==> config.mk <==
export PLATFORM = asap7
export DESIGN_NAME = detect_event_logger
export DESIGN_NICKNAME = d
export VERILOG_FILES = /design/src/rtl/detect_logger_pkg.sv /design/src/rtl/detect_event_logger_sync_fifo.sv /design/src/rtl/detect_event_logger.sv
export SDC_FILE = /design/constraint.sdc
export NUM_CORES = 1
export LEC_CHECK = 0
export BUFFER_PORTS_ARGS = -buffer_cell BUFx3_ASAP7_75t_R
export CAP_MARGIN = 0
export CORE_ASPECT_RATIO = 1.1
export CORE_MARGIN = 0.5
export CORE_UTILIZATION = 62
export CORNER = TC
export CTS_BUF_LIST = BUFx2_ASAP7_75t_R
export CTS_CLUSTER_DIAMETER = 20
export DETAILED_ROUTE_END_ITERATION = 12
export PLACE_DENSITY = 0.84
export SLEW_MARGIN = 20
export SYNTH_ARGS = -nofsm -noshare
export SYNTH_HDL_FRONTEND = slang
export SYNTH_HIERARCHICAL = 1
export SYNTH_MINIMUM_KEEP_SIZE = 0
export SYNTH_SLANG_ARGS = --single-unit
==> constraint.sdc <==
# times in ps, capacitances in fF
create_clock -name clk -period 510 [get_ports clk]
set_clock_uncertainty 20 [all_clocks]
set_input_delay 127.5 -clock clk [delete_from_list [all_inputs] [get_ports clk]]
set_output_delay 127.5 -clock clk [all_outputs]
set_load 0.5 [all_outputs]
==> src/rtl/detect_logger_pkg.sv <==
// Shared defaults and helpers for the detection event logger.
// Counters saturate instead of wrapping, so a stuck-high detector cannot alias a count.
package detect_logger_pkg;

    localparam int TS_W_DEFAULT  = 16;
    localparam int DEPTH_DEFAULT = 4;
    localparam int CNT_W_DEFAULT = 8;

    // Saturating increment for counters up to 32 bits wide; max_val is the ceiling.
    function automatic logic [31:0] sat_inc(input logic [31:0] value, input logic [31:0] max_val);
        return (value >= max_val) ? max_val : value + 32'd1;
    endfunction

endpackage

==> src/rtl/detect_event_logger_sync_fifo.sv <==
// Synchronous FIFO with level tracking; a write into a full FIFO is accepted
// only when a read retires the head in the same cycle.
module sync_fifo #(
    parameter  int WIDTH = 16,
    parameter  int DEPTH = 4,
    localparam int AW    = $clog2(DEPTH),
    localparam int LVL_W = AW + 1
) (
    input  logic             clk,
    input  logic             rst,
    input  logic             wr_en,
    input  logic [WIDTH-1:0] wr_data,
    input  logic             rd_en,
    output logic [WIDTH-1:0] rd_data,
    output logic             full,
    output logic             empty,
    output logic [LVL_W-1:0] level
);

    localparam logic [AW-1:0]    PTR_ONE  = AW'(1);
    localparam logic [LVL_W-1:0] LVL_ONE  = LVL_W'(1);
    localparam logic [LVL_W-1:0] LVL_FULL = LVL_W'(DEPTH);

    logic [AW-1:0]    wr_ptr_q, wr_ptr_d;
    logic [AW-1:0]    rd_ptr_q, rd_ptr_d;
    logic [LVL_W-1:0] level_q, level_d;
    logic [WIDTH-1:0] mem_q [DEPTH];
    logic [WIDTH-1:0] mem_d [DEPTH];
    logic             wr_fire;
    logic             rd_fire;

    always_comb begin
        // NOTE: every variable gets a default first so no path leaves it unassigned (no latch).
        wr_ptr_d = wr_ptr_q;
        rd_ptr_d = rd_ptr_q;
        level_d  = level_q;
        mem_d    = mem_q;

        rd_fire  = rd_en && (level_q != '0);
        wr_fire  = wr_en && ((level_q != LVL_FULL) || rd_fire);

        if (wr_fire) begin
            mem_d[wr_ptr_q] = wr_data;
            wr_ptr_d        = wr_ptr_q + PTR_ONE;
        end
        if (rd_fire) begin
            rd_ptr_d = rd_ptr_q + PTR_ONE;
        end

        case ({wr_fire, rd_fire})
            2'b10:   level_d = level_q + LVL_ONE;
            2'b01:   level_d = level_q - LVL_ONE;
            default: level_d = level_q;
        endcase
    end

    // NOTE: sequential state uses non-blocking assignments so all flops update from pre-edge values.
    always_ff @(posedge clk) begin
        if (rst) begin
            wr_ptr_q <= '0;
            rd_ptr_q <= '0;
            level_q  <= '0;
        end else begin
            wr_ptr_q <= wr_ptr_d;
            rd_ptr_q <= rd_ptr_d;
            level_q  <= level_d;
        end
    end

    // NOTE: the storage array is not reset; an empty FIFO never exposes it because rd_data is gated.
    always_ff @(posedge clk) begin
        mem_q <= mem_d;
    end

    assign empty   = (level_q == '0);
    assign full    = (level_q == LVL_FULL);
    assign level   = level_q;
    assign rd_data = empty ? '0 : mem_q[rd_ptr_q];

endmodule

==> src/rtl/detect_event_logger.sv <==
// Timestamps detection pulses into a small event FIFO and keeps saturating
// detection/drop statistics plus a sticky overflow flag.
module detect_event_logger
    import detect_logger_pkg::*;
#(
    parameter  int TS_W  = TS_W_DEFAULT,
    parameter  int DEPTH = DEPTH_DEFAULT,
    parameter  int CNT_W = CNT_W_DEFAULT,
    localparam int LVL_W = $clog2(DEPTH) + 1
) (
    input  logic             clk,
    input  logic             rst,
    input  logic             det_in,
    input  logic             en,
    input  logic             clr,
    output logic             evt_valid,
    input  logic             evt_ready,
    output logic [TS_W-1:0]  evt_ts,
    output logic [LVL_W-1:0] fifo_level,
    output logic [CNT_W-1:0] det_cnt,
    output logic [CNT_W-1:0] drop_cnt,
    output logic             ovf
);

    localparam logic [TS_W-1:0]  TS_ONE  = TS_W'(1);
    localparam logic [CNT_W-1:0] CNT_MAX = '1;

    logic [TS_W-1:0]  ts_q, ts_d;
    logic [CNT_W-1:0] det_cnt_q, det_cnt_d;
    logic [CNT_W-1:0] drop_cnt_q, drop_cnt_d;
    logic             ovf_q, ovf_d;

    logic             flush;
    logic             capture;
    logic             pop;
    logic             drop;
    logic             fifo_full;
    logic             fifo_empty;

    always_comb begin
        ts_d       = ts_q;
        det_cnt_d  = det_cnt_q;
        drop_cnt_d = drop_cnt_q;
        ovf_d      = ovf_q;

        flush   = rst || clr;
        capture = en && det_in && !flush;
        pop     = !fifo_empty && evt_ready;
        // A capture into a full FIFO survives only if the head leaves in the same cycle.
        drop    = capture && fifo_full && !pop;

        if (flush) begin
            ts_d       = '0;
            det_cnt_d  = '0;
            drop_cnt_d = '0;
            ovf_d      = 1'b0;
        end else begin
            if (en) begin
                ts_d = ts_q + TS_ONE;
            end
            if (capture) begin
                det_cnt_d = CNT_W'(sat_inc(32'(det_cnt_q), 32'(CNT_MAX)));
            end
            if (drop) begin
                drop_cnt_d = CNT_W'(sat_inc(32'(drop_cnt_q), 32'(CNT_MAX)));
                ovf_d      = 1'b1;
            end
        end
    end

    always_ff @(posedge clk) begin
        if (rst) begin
            ts_q       <= '0;
            det_cnt_q  <= '0;
            drop_cnt_q <= '0;
            ovf_q      <= 1'b0;
        end else begin
            ts_q       <= ts_d;
            det_cnt_q  <= det_cnt_d;
            drop_cnt_q <= drop_cnt_d;
            ovf_q      <= ovf_d;
        end
    end

    // The pushed timestamp is the pre-increment value of the capture cycle.
    sync_fifo #(
        .WIDTH (TS_W),
        .DEPTH (DEPTH)
    ) u_fifo (
        .clk     (clk),
        .rst     (flush),
        .wr_en   (capture),
        .wr_data (ts_q),
        .rd_en   (pop),
        .rd_data (evt_ts),
        .full    (fifo_full),
        .empty   (fifo_empty),
        .level   (fifo_level)
    );

    assign evt_valid = !fifo_empty;
    assign det_cnt   = det_cnt_q;
    assign drop_cnt  = drop_cnt_q;
    assign ovf       = ovf_q;

endmodule

==> impl_results.md, run 1 <==
* Worst-path cell chain: INVx8, OR3x2, BUFx3, OA21x2, BUFx3
* M3 WL post-DR at ~700 µm
* WP data required at about 360 ps
* Overflow after GRT at 0
* Core Region at 119 µm²
* Place WS at roughly 31 ps
* Area post-placement at 79.4 µm²
* HPWL after DPL at between 900 and 1000 µm
* Worst EP arrival at roughly 320 ps
* Final setup fails at 0
* Sequential fraction of the synthesis area at 40.0%
* Vias at 5325
* Ports at 43
* Mean area per synthesized cell at approximately 0.12 µm²
* Max Slew Vio Count at 0
* Tightest Hold Check Type: register to register
* Startpoint Class: register
* First-pass GRT wire length at 2190 µm
* Initial DRC Count at 181
* Worst-Margin Slew at 142 ps
* DRT Pass-1 Iters at 6
* Number of synthesized register bits at ~100
* Post-DRT Antenna Nets at 0
* Status: finished clean
* Cells after DPL at 718
* Critical Path End Type: output port
* Crit share post-route at 90.8%
* Vias per inst at 7.25
* Routability congestion estimate at 0.544
* Setup bufs post-CTS at 0
* WL final at 1320 µm
* PwrDens at 4440 mW/mm²
* Hold Buf Count CTS at 0
* Cell row count at 42
* Worst-path clk slew at 49 ps
* Ant diodes at 0
* Share of layout cells above drive strength 1 at 32.2%
* Yosys cell types at 44
* Highest routing layer actually used: M5
* Reg2reg start: u_fifo/level[1]
* M4 WL at 92 µm
* CTS sink cnt at 104
* Die Y-Extent at 12.6 µm
* Hold Path Cell Cnt at 1
* Slowest cell on crit path: DFFHQNx1
* Path length in cells of the critical path at 5
* TritonCTS clock tree: built
* Top_reg_cell synth: DFFHQNx1
* Number of remaining DRC errors at 0
* Worst skew pair latency at around 70 ps
* Synth Instances at roughly 620
* Syn Nets at 623
* Max Fclk at 2160 MHz
* Resized cells post-CTS at 0
* Buffers added on ports at 42
* Final hold vios at 0
* Die span in x at between 10 and 15 µm
* Crit path max fanout at 16
* Critical Path Sink: evt_ts[6]
* Vias in the first global route at 4956
* H-tree Lvls at 3
* Final core occ at around two thirds
* Crit-path leading delay family: flip-flops
* DR WL/cell at about 1.8 µm
* Max_cap viols at 0
* Area delta synth->final at 6.27%
* WP buf/inv at 3
* FF-to-FF path depth at 8
* Peak supply drop at 3.00 mV
* Largest stage delay on the critical path at just over 100 ps
* GRT Total Usage at 11.2%
* FFs w/ async S/R, synth at 0%
* Final cell count without fillers at about 730
* Worst r2r dst: u_fifo/mem_q[39]
* R2r setup slk at 77 ps
* Clock buffer depth at 2
* Synthesized cell area at around 76 µm²
* Clk root buf: BUFx2
* Worst setup margin at 47.1 ps
* Most used cell along the critical path: BUFx3
* CTS buffer count at 9
* Unrepaired setup endpoints after global routing: no
* Setup TNS at 0 ps
* DRT M2 WL at 514 µm
* Setup crit start: u_fifo/level[1]
* Largest net degree at the start of global routing at 67
* Static Leak at around 84 nW
* Final min period at between 400 and 500 ps
* Finished Cell Area at between 80 and 90 µm²
* Yosys warns at 33
* Initial Util at 63.8%
* DIE AREA at between 100 and 150 µm²
* Critical setup path kind: register to output port
* Slew headroom at about 56%
* Nets at 651
[flip-flops by register name (all words and copies together), names as in the netlist]
register	count
det_cnt	8
drop_cnt	8
ovf	1
ts_q	16
u_fifo/level	3
u_fifo/mem_q	64
u_fifo/rd_ptr_q	2
u_fifo/wr_ptr_q	2
[where the power goes]
| part | switching [mW] | internal, mW |
|---|---|---|
| clock network | 0.0801 | 0.0248 |
| registers | 0.000945 | 0.241 |
| logic | 0.00622 | 0.00421 |
| total | 0.0873 | 0.270 |
[metrics by stage]
stage	hold WS (ps)	power, mW
3_5_place_dp	34.2	0.264
3_3_place_gp	33.9	0.264
4_1_cts	33.4	0.358
6_report	32.5	0.357
2_1_floorplan	30.7	0.262
5_1_grt	34.1	0.366
[synth_stat cells, drive strengths merged, types with 4 or more instances]
| master | number | area share (%) |
|---|---|---|
| NAND2 | 44 | 5.3 |
| BUF | 31 | 4.2 |
| AND3 | 71 | 8.2 |
| DFFHQN | 104 | 40 |
| XNOR2 | 5 | 1.1 |
| OA21 | 38 | 5.1 |
| OA211 | 40 | 6.2 |
| OR2 | 7 | 0.92 |
| AO21 | 56 | 7.0 |
| AND2 | 8 | 1.0 |
| NOR2 | 11 | 1.3 |
| OR5 | 5 | 0.77 |
| INV | 115 | 6.9 |
| OR3 | 34 | 3.9 |
| OAI21 | 13 | 2.0 |
| OR4 | 15 | 2.0 |
| AND4 | 4 | 0.56 |
[layout by cell type, fill, tap and decap left out, types with 3 or more instances in the layout]
cell,n
OR2x2,6
INVx1,109
AND2x2,7
OAI21x1,13
OR4x1,14
AO21x2,28
AOI21x1,3
OA211x2,40
NAND2x1,41
BUFx2,10
NAND2x2,3
DFFHQNx1,103
INVx3,3
AO21x1,28
OA21x2,38
INVx2,5
BUFx3,47
NOR2x1,10
AND4x1,3
XNOR2x2,3
AND3x1,70
OR5x1,5
OR3x1,33
[metal layers]
layer,up-vias,GRT usage [%]
M1,2136,-
M2,2903,25.8
M3,255,23.5
M4,31,2.46
M5,0,2.35
M6,0,0
M7,-,0
[worst min path at each step]
stage          start   to  slack [ps]
6_report         ovf  ovf          33
5_1_grt          ovf  ovf          34
4_1_cts          ovf  ovf          33
3_5_place_dp     ovf  ovf          34
3_3_place_gp     ovf  ovf          34
2_1_floorplan    ovf  ovf          31
[layout make-up]
| cell class | instances | area (µm²) |
|---|---|---|
| clock buffer | 10 | 0.729 |
| sequential | 104 | 30.3 |
| timing repair buffer | 48 | 4.26 |
| multi-input combinational | 367 | 37.1 |
| fill | 638 | 38.2 |
| clock inverter | 6 | 0.452 |
| tap | 84 | 2.45 |
| inverter | 115 | 5.25 |
[logic make-up after synthesis]
kind of cell / after synthesis / synth area share (%)
xor gates and xnor gates: 7 / 1.52
DFF: 104 / 40.0
and+or+nand+nor: 203 / 24.8
AOI/OAI and AO/OA: 157 / 22.6
buffers and inverters: 146 / 11.1
Note: power is estimated with default switching activity, not from simulation.
==> run 2, diff against run 1 <==
Settings changed: CORE_UTILIZATION 62 to 30, PLACE_DENSITY 0.84 to unset.
==> impl_results.md, run 2 (synthesis gave the netlist of run 1 again) <==
* Combinational Power Share at 2.9%
* Cell row count at 61
* CTS buffer count at 9
* Die span in x at about 16 µm
* Overflow after GRT at 0
* Static Leak at 84.7 nW
* Worst-Margin Slew at ~140 ps
* Place WS at 44.2 ps
* Initial DRC Count at 101
* TritonCTS clock tree: built
* Final setup fails at 0
* Vias at 5195
* Top Registers: u_fifo/mem_q x64, ts_q x16
* Critical setup path kind: register to output port
* Slew headroom at 56.3%
* Status: finished clean
* Hold Buf Count CTS at 0
* Critical Path End Type: output port
* Finished Cell Area at 81.8 µm²
* Share of layout cells above drive strength 1 at about a third
* Core Region at 248 µm²
* Worst EP arrival at roughly 330 ps
* DRT M2 WL at 641 µm
* Clk root buf: BUFx2
* DR WL/cell at ~1.9 µm
* M4 WL at approximately 66 µm
* H-tree Lvls at 3
* Vias per inst at a little under 7
* M3 WL post-DR at 707 µm
* Resized cells post-CTS at 0
* Setup bufs post-CTS at 0
* Tightest Hold Check Type: register to register
* FF+latch area at a little over 30 µm²
* Crit share post-route at about 94%
* Biggest register: u_fifo/mem_q
* Nets at 652
* Pint at 0.270 mW
* HPWL after DPL at 965 µm
* Final min period at 479 ps
* CTS sink cnt at 104
* Net Sw Frac at approximately a quarter
* Sw Pwr at 0.0926 mW
* Number of remaining DRC errors at 0
* Sequential power share at between 60% and 70%
* Crit path max fanout at 17
* Flip-flop count of the largest register after layout at 64
* Overall power at 0.363 mW
* WP data required at 363 ps
* Setup crit start: u_fifo/rd_ptr_q[1]
* PwrDens at 4430 mW/mm²
* Clock network power share at 30.3%
* Area post-placement at 80.6 µm²
* Ant diodes at 0
* Largest net degree at the start of global routing at 67
* Routability congestion estimate at 0.523
* Multi-input gate area at 37.1 µm²
* DRT Pass-1 Iters at 3
* Initial Util at a little under a third
* Unrepaired setup endpoints after global routing: no
* Worst skew pair latency at 74 ps
* Reg2reg start: u_fifo/level[1]
* Clock buffer depth at 2
* Max Fclk at 2090 MHz
* Worst setup margin at between 30 and 40 ps
* Area delta synth->final at 7.92%
* Filler Cell Count at approximately 1200
* Final hold vios at 0
* Die Y-Extent at 17.7 µm
* Vias in the first global route at 4729
* DIE AREA at 286 µm²
* Setup TNS at 0 ps
* Max Slew Vio Count at 0
* Max_cap viols at 0
* Most frequent cells in the layout: INVx1 (109), DFFHQNx1 (103), AND3x1 (70)
* Buffers added on ports at 42
* WL final at 1450 µm
* First-pass GRT wire length at 2290 µm
* Ports at 43
* Startpoint Class: register
* Worst-path clk slew at 50 ps
* Post-DRT Antenna Nets at 0
* Most common cell after layout, fill and taps aside: INVx1
* Peak supply drop at between 1 and 1.5 mV
* HP Start: ovf
* GRT Total Usage at 6.16%
## run 2: power by group through the flow
| stage | combinational [mW] | sequential [mW] | clock [mW] |
|---|---|---|---|
| global route | 0.0111 | 0.242 | 0.120 |
| finish | 0.0105 | 0.242 | 0.110 |
| floorplan | 0.00846 | 0.253 | 0 |
| CTS | 0.0106 | 0.242 | 0.113 |
| global placement | 0.0105 | 0.253 | 0 |
| detailed placement | 0.0106 | 0.253 | 0 |
## run 2: cell type report
cell class                      instances  area share (%)
Tap cell                              122            4.35
Sequential cell                       104            37.1
Multi-Input combinational cell        367            45.3
Clock buffer                            9           0.802
Clock inverter                          7           0.713
Timing Repair Buffer                   49            5.31
Inverter                              115            6.41
## run 2: path summary, 6_finish.rpt
check | endpoint | slack [ps] | cells past startpoint
max | evt_ts[15] | 31 | 5
min | ovf | 33 | 1
max reg2reg | u_fifo/mem_q[12] | 70 | 9
min reg2reg | ovf | 33 | 1
## run 2: per-stage QoR
stage / std cells / util (%) / hold slack [ps]
after floorplan: 617 / - / 30.7
after global placement: 757 / 32.5 / 36.0
after detailed placement: 757 / 32.5 / 35.0
after CTS: 773 / 33.0 / 34.5
after global routing: 773 / 33.0 / 36.9
final: 773 / 33.0 / 33.1
## run 2: routing by layer
layer | share of wire (%) | GRT usage (%)
M7 | 0 | 0
M6 | 0 | 0
M3 | 49 | 12.4
M2 | 44 | 14.6
M5 | 2.0 | 1.60
M4 | 4.6 | 1.44
## run 2: worst max-delay path, cell delays in order, from the launching register on
cell	delay, ps
DFFHQNx1	59
BUFx3	32
INVx1	55
OA211x2	66
OA21x2	27
BUFx3	18
==> run 3, diff against run 2 <==
Settings changed: CORE_UTILIZATION 30 to 40.
==> impl_results.md, run 3 (synthesis gave the netlist of run 1 again) <==
* Status: finished clean
* HPWL after DPL at 990 µm
* DIE AREA at between 200 and 250 µm²
* Biggest register: u_fifo/mem_q
* Unrepaired setup endpoints after global routing: no
* Area delta synth->final at 6.92%
* FF-to-FF path depth at 9
* Final setup fails at 0
* M3 WL post-DR at ~740 µm
* FF+latch area at 30.3 µm²
* DRT M2 WL at 599 µm
* Tightest Hold Check Type: register to register
* Max_cap viols at 0
* PwrDens at 4370 mW/mm²
* Critical Path Sink: u_fifo/mem_q[12]
* Flip-flop count of the largest register after layout at 64
* Filler Cell Count at 963
* Largest net degree at the start of global routing at 67
* Setup TNS at 0 ps
* DR WL/cell at 1.90 µm
* Hold Buf Count CTS at 0
* CTS buffer count at 9
* Startpoint Class: register
* Worst-path clk slew at 48 ps
* Core Region at 187 µm²
* Top Registers: u_fifo/mem_q x64, ts_q x16
* Crit share post-route at 92.7%
* Reg2reg start: u_fifo/level[1]
* WP data required at around 560 ps
* Highest routing layer actually used: M5
* Final min period at 473 ps
* Critical setup path kind: register to register
* Final core occ at 43.3%
* Worst skew pair latency at 72 ps
* Vias in the first global route at roughly 5000
* Max Slew Vio Count at 0
* Clk root buf: BUFx2
* Routability congestion estimate at 0.529
* Overall power at roughly 0.35 mW
* Overflow after GRT at 0
* Ant diodes at 0
* Share of layout cells above drive strength 1 at 32.0%
* H-tree Lvls at 3
* Resized cells post-CTS at 0
* Peak supply drop at 1.13 mV
* DRT Pass-1 Iters at 4
* TritonCTS clock tree: built
* First-pass GRT wire length at between 2000 and 2500 µm
* Post-DRT Antenna Nets at 0
* Critical Path End Type: register
* Number of remaining DRC errors at 0
* Most common cell after layout, fill and taps aside: INVx1
* Max Fclk at ~2100 MHz
* Most frequent cells in the layout: INVx1 (109), DFFHQNx1 (103), AND3x1 (70)
* Worst r2r dst: u_fifo/mem_q[12]
* Setup crit start: u_fifo/level[1]
* Buffers added on ports at 42
* Final hold vios at 0
* R2r setup slk at 37 ps
* M4 WL at 67 µm
* Crit path max fanout at 17
* Initial DRC Count at roughly 140
* Clock buffer depth at 2
* Worst-Margin Slew at between 150 and 200 ps
* Die span in x at 14.1 µm
* Initial Util at between 40 and 50%
* Die Y-Extent at 15.4 µm
* Cell row count at 53
* CTS sink cnt at 104
* Setup bufs post-CTS at 0
* Static Leak at 84.1 nW
* Ports at 43
* WL final at 1440 µm
* Multi-input gate area at about 37 µm²
* Nets at 650
* Vias per inst at ~6.9
* Worst EP arrival at 522 ps
* GRT Total Usage at 8.28%
* Slew headroom at between 50% and 60%
* Vias at 5172
-- run 3: changes by cell type in the layout (fill, tap and decap cells not counted) --
cell / previous run / this run
BUFx2: 9 / 12
BUFx3: 48 / 46
INVx2: 5 / 6
INVx4: 3 / 1
INVx5: 1 / 0
INVx6: 1 / 0
-- run 3: how the worst min path moves through the flow --
stage | start | end | slack (ps) | depth (start not counted)
floorplan | ovf | ovf | 31 | 1
global placement | ovf | ovf | 33 | 1
detailed placement | ovf | ovf | 33 | 1
CTS | ovf | ovf | 32 | 1
global route | ovf | ovf | 35 | 1
finish | ovf | ovf | 32 | 1
-- run 3: metrics by stage --
step	setup WS, ps	instance area, µm²	hold WS [ps]	std cells
global placement	28.9	79.9	32.6	739
detailed placement	24.3	79.9	32.5	739
CTS	39.5	81.1	32.1	755
finish	37.4	81.1	31.5	755
global route	24.6	81.1	34.8	755
floorplan	118	75.8	30.7	617
-- run 3: metal layers --
metal  vias up  track usage (%)
M7           -                0
M6           0                0
M5           0             2.63
M4          37             1.48
M3         180             17.3
M2        2821             18.8
M1        2134                -
-- run 3: area by class of cell --
type / count / area share [%]
Timing Repair Buffer: 47 / 5.14
Clock buffer: 12 / 1.08
Inverter: 115 / 6.47
Tap cell: 106 / 3.81
Sequential cell: 104 / 37.4
Multi-Input combinational cell: 367 / 45.8
Clock inverter: 4 / 0.306
-- run 3: power by group --
part / internal, mW / total, mW / switching [mW]
clock network: 0.0259 / 0.102 / 0.0760
registers: 0.241 / 0.242 / 0.000949
logic: 0.00421 / 0.0106 / 0.00630
total: 0.271 / 0.355 / 0.0832
-- run 3: critical path, stage by stage (launching register included) --
cell and delay (ps):
DFFHQNx1 101, INVx8 16, OR3x2 63, INVx3 26, INVx1 15, AND2x2 32
INVx1 31, AND4x2 69, NOR2x2 50, OA21x2 39
